<file path="config.mk">
export PLATFORM = asap7
export DESIGN_NAME = mips_avalon_arbiter_flat
export DESIGN_NICKNAME = d
export VERILOG_FILES = /design/src/rtl/mips_avalon_arbiter_if.sv /design/src/rtl/mips_avalon_arbiter.sv /design/src/flat_wrapper.sv
export SDC_FILE = /design/constraint.sdc
export NUM_CORES = 1
export LEC_CHECK = 0
export BUFFER_PORTS_ARGS = -buffer_cell BUFx2_ASAP7_75t_R
export CAP_MARGIN = 10
export CORE_MARGIN = 1
export CORE_UTILIZATION = 28
export CORNER = BC
export DETAILED_ROUTE_END_ITERATION = 6
export GPL_TIMING_DRIVEN = 0
export PLACE_DENSITY = 0.53
export SYNTH_ARGS = -nofsm -noshare
export SYNTH_HDL_FRONTEND = slang
export SYNTH_SLANG_ARGS = --single-unit
export TNS_END_PERCENT = 1
</file>
<file path="constraint.sdc">
# times in ps, capacitances in fF
create_clock -name clk -period 190 [get_ports clk]
set_clock_uncertainty 10 [all_clocks]
set_input_delay 19 -clock clk [delete_from_list [all_inputs] [get_ports clk]]
set_output_delay 19 -clock clk [all_outputs]
set_load 5 [all_outputs]
</file>
<file path="src/rtl/mips_avalon_arbiter_if.sv">
// Bundle of the cache read port, the write-buffer port and the Avalon master bus
// around the MIPS memory arbiter. The arbiter uses the master modport.
interface mips_avalon_arbiter_if;
  logic        rd_req;
  logic [31:0] rd_addr;
  logic        rd_valid;
  logic [31:0] rd_data;

  logic        wb_empty;
  logic [31:0] wb_write_addr;
  logic [31:0] wb_write_data;
  logic [3:0]  wb_write_byteenable;
  logic        wb_write_writeenable;
  logic        wb_active;
  logic        wb_waitrequest;

  logic [31:0] address;
  logic        read;
  logic        write;
  logic [31:0] writedata;
  logic [3:0]  byteenable;
  logic        waitrequest;
  logic [31:0] readdata;

  modport master (
    input  rd_req, rd_addr,
    input  wb_empty, wb_write_addr, wb_write_data, wb_write_byteenable, wb_write_writeenable,
    input  waitrequest, readdata,
    output rd_valid, rd_data, wb_active, wb_waitrequest,
    output address, read, write, writedata, byteenable
  );

  modport slave (
    output rd_req, rd_addr,
    output wb_empty, wb_write_addr, wb_write_data, wb_write_byteenable, wb_write_writeenable,
    output waitrequest, readdata,
    input  rd_valid, rd_data, wb_active, wb_waitrequest,
    input  address, read, write, writedata, byteenable
  );
endinterface

</file>
<file path="src/rtl/mips_avalon_arbiter.sv">
// Arbitrates one Avalon master port between cache read misses and the write buffer.
// Reads win unless READ_STREAK_MAX consecutive reads have starved a non-empty buffer.
module mips_avalon_arbiter #(
  parameter int unsigned READ_STREAK_MAX = 4
) (
  input  logic                  clk,
  input  logic                  rst,
  mips_avalon_arbiter_if.master bus
);

  typedef enum logic [1:0] {IDLE, READ, WRITE} state_t;

  localparam logic [3:0] STREAK_MAX = 4'(READ_STREAK_MAX);

  state_t      state;
  state_t      state_next;
  logic [3:0]  streak;
  logic [31:0] rd_addr_q;
  logic [31:0] rd_data_q;
  logic        rd_valid_q;
  logic        rd_grant;
  logic        rd_done;
  logic        wr_done;

  assign bus.rd_valid = rd_valid_q;
  assign bus.rd_data  = rd_data_q;

  // NOTE: every output of this block gets a default before the case, so no path
  // leaves a signal unassigned and no latch is inferred.
  always_comb begin
    state_next         = state;
    rd_grant           = 1'b0;
    rd_done            = 1'b0;
    wr_done            = 1'b0;
    bus.address        = '0;
    bus.read           = 1'b0;
    bus.write          = 1'b0;
    bus.writedata      = '0;
    bus.byteenable     = '0;
    bus.wb_active      = 1'b0;
    bus.wb_waitrequest = 1'b1;

    case (state)
      IDLE: begin
        if (bus.rd_req && (bus.wb_empty || streak < STREAK_MAX)) begin
          state_next = READ;
          rd_grant   = 1'b1;
        end else if (!bus.wb_empty) begin
          state_next = WRITE;
        end
      end

      READ: begin
        bus.address    = rd_addr_q;
        bus.read       = 1'b1;
        bus.byteenable = 4'hF;
        if (!bus.waitrequest) begin
          rd_done    = 1'b1;
          state_next = IDLE;
        end
      end

      WRITE: begin
        // The buffer owns the bus here; its head entry passes straight through.
        bus.wb_active      = 1'b1;
        bus.address        = bus.wb_write_addr;
        bus.writedata      = bus.wb_write_data;
        bus.byteenable     = bus.wb_write_byteenable;
        bus.write          = bus.wb_write_writeenable;
        bus.wb_waitrequest = bus.waitrequest;
        if (bus.wb_write_writeenable && !bus.waitrequest) begin
          wr_done    = 1'b1;
          state_next = IDLE;
        end else if (bus.wb_empty && !bus.wb_write_writeenable) begin
          state_next = IDLE;
        end
      end

      default: state_next = IDLE;
    endcase
  end

  // NOTE: state is updated with non-blocking assignments so every register samples
  // the pre-edge values of its neighbours, independent of statement order.
  always_ff @(posedge clk or negedge rst) begin
    if (!rst) begin
      state      <= IDLE;
      streak     <= '0;
      rd_addr_q  <= '0;
      rd_data_q  <= '0;
      rd_valid_q <= 1'b0;
    end else begin
      state      <= state_next;
      rd_valid_q <= rd_done;
      if (rd_grant) rd_addr_q <= bus.rd_addr;
      if (rd_done)  rd_data_q <= bus.readdata;
      // The streak only measures starvation of a buffer that actually holds data.
      if (bus.wb_empty || wr_done) begin
        streak <= '0;
      end else if (rd_done && streak < STREAK_MAX) begin
        streak <= streak + 4'd1;
      end
    end
  end

endmodule

</file>
<file path="src/flat_wrapper.sv">
// flat-port wrapper written by rule: the top's interface ports become plain ports
module mips_avalon_arbiter_flat 
#(
  parameter int unsigned READ_STREAK_MAX = 4
)
  (clk, rst, bus_rd_req, bus_rd_addr, bus_wb_empty, bus_wb_write_addr, bus_wb_write_data, bus_wb_write_byteenable, bus_wb_write_writeenable, bus_waitrequest, bus_readdata, bus_rd_valid, bus_rd_data, bus_wb_active, bus_wb_waitrequest, bus_address, bus_read, bus_write, bus_writedata, bus_byteenable);
  mips_avalon_arbiter_if bus_i ();
  input  logic clk;
  input  logic rst;
  input wire logic [$bits(bus_i.rd_req)-1:0] bus_rd_req;
  input wire logic [$bits(bus_i.rd_addr)-1:0] bus_rd_addr;
  input wire logic [$bits(bus_i.wb_empty)-1:0] bus_wb_empty;
  input wire logic [$bits(bus_i.wb_write_addr)-1:0] bus_wb_write_addr;
  input wire logic [$bits(bus_i.wb_write_data)-1:0] bus_wb_write_data;
  input wire logic [$bits(bus_i.wb_write_byteenable)-1:0] bus_wb_write_byteenable;
  input wire logic [$bits(bus_i.wb_write_writeenable)-1:0] bus_wb_write_writeenable;
  input wire logic [$bits(bus_i.waitrequest)-1:0] bus_waitrequest;
  input wire logic [$bits(bus_i.readdata)-1:0] bus_readdata;
  output wire logic [$bits(bus_i.rd_valid)-1:0] bus_rd_valid;
  output wire logic [$bits(bus_i.rd_data)-1:0] bus_rd_data;
  output wire logic [$bits(bus_i.wb_active)-1:0] bus_wb_active;
  output wire logic [$bits(bus_i.wb_waitrequest)-1:0] bus_wb_waitrequest;
  output wire logic [$bits(bus_i.address)-1:0] bus_address;
  output wire logic [$bits(bus_i.read)-1:0] bus_read;
  output wire logic [$bits(bus_i.write)-1:0] bus_write;
  output wire logic [$bits(bus_i.writedata)-1:0] bus_writedata;
  output wire logic [$bits(bus_i.byteenable)-1:0] bus_byteenable;
  assign bus_i.rd_req = bus_rd_req;
  assign bus_i.rd_addr = bus_rd_addr;
  assign bus_i.wb_empty = bus_wb_empty;
  assign bus_i.wb_write_addr = bus_wb_write_addr;
  assign bus_i.wb_write_data = bus_wb_write_data;
  assign bus_i.wb_write_byteenable = bus_wb_write_byteenable;
  assign bus_i.wb_write_writeenable = bus_wb_write_writeenable;
  assign bus_i.waitrequest = bus_waitrequest;
  assign bus_i.readdata = bus_readdata;
  assign bus_rd_valid = bus_i.rd_valid;
  assign bus_rd_data = bus_i.rd_data;
  assign bus_wb_active = bus_i.wb_active;
  assign bus_wb_waitrequest = bus_i.wb_waitrequest;
  assign bus_address = bus_i.address;
  assign bus_read = bus_i.read;
  assign bus_write = bus_i.write;
  assign bus_writedata = bus_i.writedata;
  assign bus_byteenable = bus_i.byteenable;
  mips_avalon_arbiter #(.READ_STREAK_MAX(READ_STREAK_MAX)) u_core (.clk(clk), .rst(rst), .bus(bus_i));
endmodule
</file>
### Yosys cells after proc, flatten, opt, wreduce, memory -nomap -nowiden

Index checks and enable logic that the tools add are counted.

* $add $sub $neg: 1
* $lt $le $gt $ge: 1
* equality and inequality tests: 5
* muxes and demuxes: 21
* reductions and logical operators: 11

Operators with widths (number)
* $pmux W32 S2: 1
* $mux W32: 1
* $mux W1: 10
* $mux W2: 5
* $mux W4: 2
* $pmux W4 S2: 1
* $pmux W2 S3: 1
* $add A4 B1 Y4 const B: 1
* $logic_and A1 B1 Y1: 4
* $lt A4 B3 Y1 const B: 1
* $ne A3 B1 Y1 const B: 1
* $ne A3 B2 Y1 const B: 1
* $reduce_and A3 Y1: 1
* $eq A2 B1 Y1 const B: 1
* $eq A2 B2 Y1 const B: 1
* $logic_not A1 Y1: 2
* $logic_not A2 Y1: 1
* $logic_or A1 B1 Y1: 2
* $ne A2 B2 Y1 const B: 1
* $reduce_bool A2 Y1: 1

* register bits: 71
* input port bits: 138
* logic and storage cells: 44

### Depth between registers and ports, before layout

Gate-level depths: netlist of the first run.

* depth after elaboration: 6
* mapped depth: 6

### Worst setup path before layout of the first run

Ideal clock, no wire load.

* path kind: reg-to-output
* start: register u_core.state[1]
* end: output bus_address[22]
* arrival: 157.7 ps
* required time: 161.0 ps
* path slack: 3.3 ps
* cell stages (with the launch flop): 6
* buffers on the path: 2
* path through: DFFASRHQNx1 > INVx2 > AND2x2 > BUFx2 > BUFx3 > AO22x1

* word-level cells in the longest chain between the ends: 2
* elaborated cells on any way between the ends: 3

RTL lines
* from (decl): RTL line mips_avalon_arbiter.sv:15 `state_t state;`
* from (signal assigned): RTL line mips_avalon_arbiter.sv:93 `state <= state_next;`
* $eq A2 B2 Y1 / $eq A2 B1 Y1 (equally long branches): RTL line mips_avalon_arbiter.sv:43 `case (state)`
* $pmux W32 S2 (*): RTL line mips_avalon_arbiter.sv:43
* to (decl): RTL line flat_wrapper.sv:23 `output wire logic [$bits(bus_i.address)-1:0] bus_address;`

Mark *: on every way between the ends. The rest lies on a longest branch, timed or not.

### Worst setup path after layout of the first run

* start: register u_core.state[1]
* end: output bus_address[2]

Same word-level chain as after synthesis.

==> results.json, run 1 <==
{
  "outcome": "complete, but fails checks",
  "violations": "setup timing",
  "nNetsFinal": 1039,
  "finalMaxSlewViolations": 0,
  "path_buf_inv": 3,
  "totalWireLength_um": 1850,
  "crit_top_cell": "BUFx6f",
  "route.layer.m2.wl_um": 659,
  "m4WireLength_um": 220,
  "internal_power_mw": 2.22,
  "cp_max_fo": 5,
  "slowest_delay_ps": 50,
  "cts_htree_levels": 3,
  "criticalPathCategory": "flip-flop to output port",
  "synth_area_um2": 54.3,
  "dieArea_um2": 253,
  "layout_common_cells": "BUFx2, DFFASRHQNx1, TIEHIx1, INVx1, AND3x1",
  "ys_ff_latch": 71,
  "slew-limit-headroom_pct": 25.9,
  "power_frac_comb_pct": 61.0,
  "fmax_mhz": 4510,
  "antenna_left": 0,
  "yosys_warnings": 1,
  "cap_violations": 0,
  "grt_max_degree": 72,
  "drive_gt1_share_pct": 58.9,
  "r2r_start": "u_core.streak[3]",
  "avgSynthCellArea_um2": 0.137,
  "cts_tree": "built",
  "p_sw_mw": 1.51,
  "vias": 5788,
  "wl_per_cell_um": 1.83,
  "cp-endpoint": "bus_address[2]",
  "critPathArrivalTime_ps": 193,
  "path_clk_slew_ps": 18,
  "hpwl_um": 1300,
  "powerDensity_nw_per_um2": 37900,
  "clockBufferDepth": 2,
  "grt_pass1_vias": 5846,
  "row_count": 51,
  "initial_core_util_pct": 28.4,
  "yosys.area.top_type": "DFFASRHQNx1",
  "crit_chain": "BUFx3, AND2x6, BUFx6f, AO22x2, BUFx6f",
  "hold_viol": 0,
  "dieWidth_um": 15.9,
  "synth_cells": 396,
  "cp_top_family": "buffers and inverters",
  "cts.sinks": 71,
  "clkPwrFrac_pct": 10.8,
  "rsz0062_at_grt": "yes",
  "critical_path_depth": 5,
  "finalSetupViolCount": 71,
  "grt_pass1_wl_um": 2840,
  "timing.rr.end": "u_core.rd_addr_q[12]",
  "routabilityCongestion": 0.562,
  "cp-startpoint": "u_core.state[1]",
  "ff2ff_setup_slack_ps": 5,
  "portBuffers": 242,
  "grt-ovfl-total": 0,
  "hold_path_class": "input pin to flip-flop",
  "cts_made_buffers": 9,
  "switching_share_pct": 40.4,
  "r2r_cells": 5,
  "postLayoutCoreUtil_pct": 51.4,
  "p_leak_nw": 53.0,
  "layout_setup_ws_ps": -31.8,
  "synth_top_area_share_pct": 49.6,
  "num_antenna_cells": 0,
  "ioPinCount": 243,
  "dieHeight_um": 15.9,
  "first_pass_iters": 4,
  "worst_pin_slew_ps": 237,
  "drt_iter0_markers": 84,
  "syn2layout_area_growth_pct": 81.1,
  "layout_commonest_cell": "BUFx2",
  "cp.required_ps": 161,
  "route.detailed.drc": 0,
  "fin_crit_sh_pct": 117,
  "ys_types": 25,
  "root_buffer": "BUFx4",
  "cpMaxStageDelayCell": "DFFASRHQNx1",
  "finalCriticalPeriod_ps": 222,
  "end_kind": "output port",
  "ir_drop_mv": 7.83,
  "hold_ws_ps": 3.22,
  "clock_latency_ps": 47,
  "wl_m3_um": 832,
  "drt-vias-per-instance": 5.74,
  "core_um2": 191,
  "grt_use_total_pct": 8.90,
  "netlist_top_cells_area": "DFFASRHQNx1, AND3x1, AO21x1",
  "cp-start-kind": "flip-flop",
  "power_frac_seq_pct": 28.1,
  "yosysSeqAreaShare_pct": 49.6
}
synthesized netlist by cell type (all sizes together):
master and instances:
AO22 32, AOI21 1, BUF 32, OR4 1, TIEHI 1, OA21 2
XNOR2 1, AND4 2, INV 72, OAI21 1, AND2 3, AND3 64
NAND2 3, OA211 2, DFFASRHQN 71, OR2 1, NOR2 34, OR5 1
OR3 2, AO21 70
power by group through the flow:
stage | Sequential (mW) | Clock (mW) | Combinational (mW)
2_1_floorplan | 1.05 | 0 | 1.31
3_3_place_gp | 1.07 | 0 | 1.79
3_5_place_dp | 1.06 | 0 | 1.80
4_1_cts | 1.05 | 0.412 | 2.24
5_1_grt | 1.06 | 0.433 | 2.36
6_report | 1.05 | 0.404 | 2.27
sequential cells by signal, summed over array words and instances (netlist names):
register	count
u_core.bus.rd_data	32
u_core.rd_addr_q	32
u_core.streak	4
u_core.state	2
u_core.bus.rd_valid	1
worst min path at each step:
| stage | start | endpoint | cells past startpoint |
|---|---|---|---|
| floorplan | rst | u_core.bus.rd_data[0] | 0 |
| global placement | bus_rd_addr[17] | u_core.rd_addr_q[17] | 2 |
| detailed placement | bus_rd_addr[21] | u_core.rd_addr_q[21] | 2 |
| CTS | bus_waitrequest | u_core.state[0] | 4 |
| global route | bus_waitrequest | u_core.state[0] | 4 |
| finish | bus_waitrequest | u_core.state[0] | 4 |
what timing repair did:
item	in CTS	in global routing
setup buffers	10	0
endpoints found under the setup margin	71	109
pin swaps	10	2
gates cloned	7	0
hold buffers	166	0
hold endpoints to repair	70	0
resized for setup	182	28
worst reg2reg max path: stages, from the launching register on:
cell	delay, ps
DFFASRHQNx1	53
AO21x1	17
AND4x1	29
BUFx6f	22
BUFx4f	24
AO21x2	19
layout make-up:
class                           count  area (µm²)
Clock inverter                      4       0.335
Tie cell                           71        3.11
Timing Repair Buffer              424        34.2
Inverter                           72        3.18
Buffer                             31        4.23
Multi-Input combinational cell    221        22.0
Clock buffer                       12        1.40
Tap cell                          102        2.97
Sequential cell                    71        26.9
Fill cell                        1038        92.8
metal layers:
metal	up-vias	track usage, %	part of all wire [%]
M3	395	17.2	45
M1	2243	-	-
M5	0	3.92	7.2
M6	0	0	0
M7	-	0	0
M2	3002	18.4	36
M4	148	4.29	12
metrics by stage:
step	total power [mW]	TNS (ps)	area (µm²)	instances	worst slack [ps]
finish	3.72	-1817	98.3	1008	-31.8
global route	3.85	-2457	98.3	1008	-41.3
CTS	3.70	-2007	97.5	1008	-33.7
detailed placement	2.86	-326	77.9	810	-19.4
global placement	2.86	-342	77.9	810	-20.2
floorplan	2.36	0	57.3	466	3.30
cells by family after synthesis:
| family | synth area share (%) |
|---|---|
| DFF | 49.6 |
| buffers and inverters | 11.2 |
| other | 0.0806 |
| and+or+nand+nor | 18.0 |
| xor gates and xnor gates | 0.296 |
| AOI/OAI and AO/OA | 20.8 |
Power figures use the tool's default switching activity.
==> inputs of run 2 (changes only) <==
--- a/config.mk
+++ b/config.mk
@@ -10,9 +10,11 @@
 export CORE_MARGIN = 1
 export CORE_UTILIZATION = 28
 export CORNER = BC
+export CTS_BUF_LIST = BUFx4_ASAP7_75t_R
 export DETAILED_ROUTE_END_ITERATION = 6
 export GPL_TIMING_DRIVEN = 0
 export PLACE_DENSITY = 0.53
+export SLEW_MARGIN = 5
 export SYNTH_ARGS = -nofsm -noshare
 export SYNTH_HDL_FRONTEND = slang
 export SYNTH_SLANG_ARGS = --single-unit
==> results.json, run 2 (synthesized netlist as in run 1, its figures left out) <==
{
  "outcome": "complete, but fails checks",
  "violations": "setup timing",
  "power_frac_seq_pct": 28.6,
  "syn2layout_area_growth_pct": 80.1,
  "cp-start-kind": "flip-flop",
  "finalCriticalPeriod_ps": 223,
  "total_power_mw": 3.66,
  "clkPwrFrac_pct": 9.7,
  "path_buf_inv": 3,
  "slew-limit-headroom_pct": 25.5,
  "p_sw_mw": 1.51,
  "postLayoutCoreUtil_pct": 51.1,
  "top_layer": "M5",
  "grt_pass1_wl_um": 2840,
  "antenna_left": 0,
  "root_buffer": "BUFx4",
  "cp.required_ps": 161,
  "grt_use_total_pct": 8.87,
  "cts_tree": "built",
  "routabilityCongestion": 0.562,
  "fin_crit_sh_pct": 117,
  "layout_setup_ws_ps": -32.8,
  "num_antenna_cells": 0,
  "m4WireLength_um": 219,
  "finalMaxSlewViolations": 0,
  "hold_ws_ps": 2.67,
  "fmax_mhz": 4490,
  "grt_pass1_vias": 5857,
  "wl_m3_um": 834,
  "layout_commonest_cell": "BUFx2",
  "powerDensity_nw_per_um2": 37500,
  "ir_drop_mv": 7.82,
  "layout_common_cells": "BUFx2, DFFASRHQNx1, TIEHIx1, INVx1, AND3x1",
  "core_um2": 191,
  "crit_top_cell": "BUFx6f",
  "cts_htree_levels": 3,
  "cp-startpoint": "u_core.state[1]",
  "criticalPathCategory": "flip-flop to output port",
  "wl_per_cell_um": 1.83,
  "hold_path_class": "input pin to flip-flop",
  "dieHeight_um": 15.9,
  "hold_path_startpoint": "bus_waitrequest",
  "row_count": 51,
  "clockBufferDepth": 2,
  "grt_max_degree": 72,
  "cts.sinks": 71,
  "slowest_delay_ps": 50,
  "path_clk_slew_ps": 18,
  "route.layer.m2.wl_um": 658,
  "r2r_start": "u_core.state[1]",
  "cap_violations": 0,
  "internal_power_mw": 2.16,
  "totalWireLength_um": 1840,
  "hpwl_um": 1300,
  "route.detailed.drc": 0,
  "crit_chain": "BUFx3, AND2x6, BUFx6f, AO22x2, BUFx6f",
  "grt-ovfl-total": 0,
  "clock_latency_ps": 47,
  "first_pass_iters": 4,
  "dieWidth_um": 15.9,
  "cp_max_fo": 5,
  "portBuffers": 242,
  "finalSetupViolCount": 71,
  "initial_core_util_pct": 28.4,
  "drt-vias-per-instance": 5.69,
  "drive_gt1_share_pct": 58.9,
  "power_frac_comb_pct": 61.7,
  "rsz0062_at_grt": "yes",
  "nNetsFinal": 1039,
  "switching_share_pct": 41.1,
  "final.setup.tns_ps": -1943,
  "worst_pin_slew_ps": 238,
  "ioPinCount": 243,
  "cpMaxStageDelayCell": "DFFASRHQNx1",
  "p_leak_nw": 52.3,
  "dieArea_um2": 253,
  "drt_iter0_markers": 106,
  "vias": 5740,
  "hold_viol": 0,
  "critPathArrivalTime_ps": 194,
  "cp_top_family": "buffers and inverters",
  "cts_made_buffers": 9,
  "end_kind": "output port"
}
[run 2: path summary, 6_finish.rpt]
| kind | to | slack, ps | depth (start not counted) |
|---|---|---|---|
| min in group asynchronous | u_core.bus.rd_data[25] | 9 | 1 |
| min reg2reg | u_core.streak[2] | 33 | 1 |
| min | u_core.state[0] | 3 | 4 |
| max reg2reg | u_core.rd_addr_q[27] | 2 | 5 |
| max | bus_address[2] | -33 | 5 |
| max in group asynchronous | u_core.rd_addr_q[1] | 117 | 1 |
[run 2: power by group through the flow]
| stage | registers [mW] | logic (mW) | clock network (mW) |
|---|---|---|---|
| floorplan | 1.05 | 1.31 | 0 |
| global placement | 1.07 | 1.79 | 0 |
| detailed placement | 1.06 | 1.80 | 0 |
| CTS | 1.05 | 2.24 | 0.363 |
| global route | 1.06 | 2.35 | 0.382 |
| finish | 1.05 | 2.26 | 0.355 |
[run 2: cell type report]
cell class / count / area [µm²]
clock buffers: 10 / 1.02
repair buffers: 424 / 34.1
plain buffers: 31 / 3.98
tie cells: 71 / 3.11
well taps: 102 / 2.97
inverters: 72 / 3.19
clock inverters: 6 / 0.452
fillers: 1049 / 93.4
flip-flops and latches: 71 / 26.9
multi-input cells: 221 / 22.0
[run 2: repair_timing]
| item | 4_1_cts | 5_1_grt |
|---|---|---|
| pin swaps | 10 | 3 |
| hold endpoints to repair | 70 | 0 |
| endpoints found under the setup margin | 71 | 112 |
| hold buffers | 166 | 0 |
| setup buffers | 10 | 0 |
| cloned | 7 | 0 |
| resized for setup | 182 | 21 |
[run 2: layer usage]
layer  up-vias  global-route usage (%)
M6           0                       0
M2        2968                    18.3
M7           -                       0
M3         384                    17.3
M4         145                    4.24
M5           0                    3.80
M1        2243                       -
[run 2: per-stage QoR]
step                worst slack, ps  instance area (µm²)  instances
CTS                           -33.5                 97.2       1008
global route                  -41.4                 97.7       1008
floorplan                      3.30                 57.3        466
finish                        -32.8                 97.7       1008
global placement              -20.2                 77.9        810
detailed placement            -19.4                 77.9        810
[run 2: worst register-to-register path, stage by stage (launching register included)]
cell and delay, ps:
DFFASRHQNx1 50, BUFx3 21, AND4x1 28, BUFx6f 22, BUFx4f 24, AO21x2 20
==> inputs of run 3 (changes only) <==
--- a/config.mk
+++ b/config.mk
@@ -7,7 +7,7 @@
 export LEC_CHECK = 0
 export BUFFER_PORTS_ARGS = -buffer_cell BUFx2_ASAP7_75t_R
 export CAP_MARGIN = 10
-export CORE_MARGIN = 1
+export CORE_MARGIN = 1.5
 export CORE_UTILIZATION = 28
 export CORNER = BC
 export CTS_BUF_LIST = BUFx4_ASAP7_75t_R
==> results.json, run 3 (synthesized netlist as in run 1, its figures left out) <==
{
  "hold_viol": 0,
  "num_antenna_cells": 0,
  "route.detailed.drc": 0,
  "finalMaxSlewViolations": 0,
  "wl_per_cell_um": 2.00,
  "final.setup.tns_ps": -2195,
  "slew-limit-headroom_pct": 19.5,
  "cts_tree": "built",
  "cts_htree_levels": 3,
  "layout_commonest_cell": "BUFx2",
  "antenna_left": 0,
  "slowest_delay_ps": 51,
  "grt_max_degree": 72,
  "end_kind": "output port",
  "p_leak_nw": 52.5,
  "drt_iter0_markers": 57,
  "outcome": "complete, but fails checks",
  "cp_top_family": "buffers and inverters",
  "row_count": 51,
  "place_area_um2": 77.9,
  "hold_ws_ps": 1.12,
  "wl_m3_um": 956,
  "route.layer.m2.wl_um": 683,
  "crit_top_cell": "BUFx3",
  "cp-start-kind": "flip-flop",
  "fillers": 986,
  "finalSetupViolCount": 102,
  "drt-vias-per-instance": 5.78,
  "cp_max_fo": 5,
  "drive_gt1_share_pct": 58.8,
  "grt-ovfl-total": 0,
  "dieArea_um2": 286,
  "total_power_mw": 3.65,
  "ir_drop_mv": 6.95,
  "layout_setup_ws_ps": -33.1,
  "portBuffers": 242,
  "m4WireLength_um": 233,
  "dp_slack_ps": -20.4,
  "core_um2": 191,
  "vias": 5824,
  "grt_pass1_wl_um": 3010,
  "dp_cells": 810,
  "clock_latency_ps": 47,
  "worst_pin_slew_ps": 258,
  "cts.sinks": 71,
  "final_area_um2": 97.8,
  "dieHeight_um": 16.9,
  "root_buffer": "BUFx4",
  "grt_use_total_pct": 8.29,
  "initial_core_util_pct": 28.4,
  "critPathArrivalTime_ps": 194,
  "crit_chain": "BUFx3, AND2x4, BUFx6f, AO22x1, BUFx3",
  "grt_pass1_vias": 5830,
  "syn2layout_area_growth_pct": 80.2,
  "nNetsFinal": 1039,
  "path_clk_slew_ps": 18,
  "postLayoutCoreUtil_pct": 51.2,
  "fin_crit_sh_pct": 117,
  "fin_cells": 1008,
  "criticalPathCategory": "flip-flop to output port",
  "powerDensity_nw_per_um2": 37400,
  "totalWireLength_um": 2010,
  "dieWidth_um": 16.9,
  "cts_made_buffers": 9,
  "cpMaxStageDelayCell": "DFFASRHQNx1",
  "routabilityCongestion": 0.570,
  "path_buf_inv": 3,
  "violations": "setup timing",
  "cap_violations": 0,
  "layout_common_cells": "BUFx2, DFFASRHQNx1, TIEHIx1, INVx1, AND3x1",
  "first_pass_iters": 3,
  "fmax_mhz": 4480,
  "ioPinCount": 243,
  "finalCriticalPeriod_ps": 223,
  "cp.required_ps": 161,
  "rsz0062_at_grt": "yes",
  "clockBufferDepth": 2,
  "hpwl_um": 1410,
  "hold_path_class": "input pin to asynchronous set/reset pin"
}
run 3: changes by cell type in the layout (fill, tap and decap cells not counted):
| cell | delta |
|---|---|
| BUFx2 | -19 |
| BUFx4f | +1 |
| NOR2x1 | -1 |
| AND2x4 | +1 |
| AND2x6 | -1 |
| NOR2x2 | +1 |
| BUFx12f | -1 |
| AO22x2 | -2 |
| INVx3 | +1 |
| AO22x1 | +2 |
| INVx4 | -1 |
| BUFx6f | -1 |
| BUFx3 | +20 |
run 3: power breakdown:
part           internal [mW]  switching (mW)  leakage (nW)
Combinational           1.09            1.16          43.4
Clock                  0.141           0.214          1.05
Sequential             0.913           0.140          8.06
Total                   2.14            1.51          52.5
run 3: layout make-up:
class | instances | area [µm²] | share of cell area (%)
Tap cell | 102 | 2.97 | 3.04
Clock inverter | 6 | 0.437 | 0.447
Timing Repair Buffer | 424 | 34.2 | 34.9
Inverter | 72 | 3.19 | 3.27
Multi-Input combinational cell | 221 | 22.0 | 22.5
Clock buffer | 10 | 1.02 | 1.04
Sequential cell | 71 | 26.9 | 27.5
Buffer | 31 | 3.99 | 4.09
Tie cell | 71 | 3.11 | 3.18
run 3: worst paths after layout:
check                                  from              endpoint  slack [ps]  cells past startpoint
max                         u_core.state[1]       bus_address[30]         -33                      5
min                                     rst   u_core.bus.rd_valid           1                      1
min in group clk            bus_waitrequest       u_core.state[0]           4                      4
min reg2reg                u_core.streak[2]      u_core.streak[2]          32                      1
max reg2reg                 u_core.state[1]  u_core.rd_addr_q[26]         -11                      7
max in group asynchronous               rst   u_core.rd_addr_q[6]         108                      1
run 3: what timing repair did:
item | in CTS | in global routing
endpoints found under the setup margin | 71 | 118
hold buffers | 166 | 0
resized for setup | 179 | 39
pin swaps | 18 | 1
hold endpoints to repair | 70 | 0
gates cloned | 8 | 0
setup buffers | 9 | 0
run 3: routing by layer:
layer | vias up | track usage, % | part of all wire, %
M1 | 2243 | - | -
M2 | 3014 | 16.5 | 34
M3 | 411 | 16.4 | 47
M4 | 156 | 4.21 | 12
M5 | 0 | 3.59 | 7.0
M6 | 0 | 0 | 0
M7 | - | 0 | 0
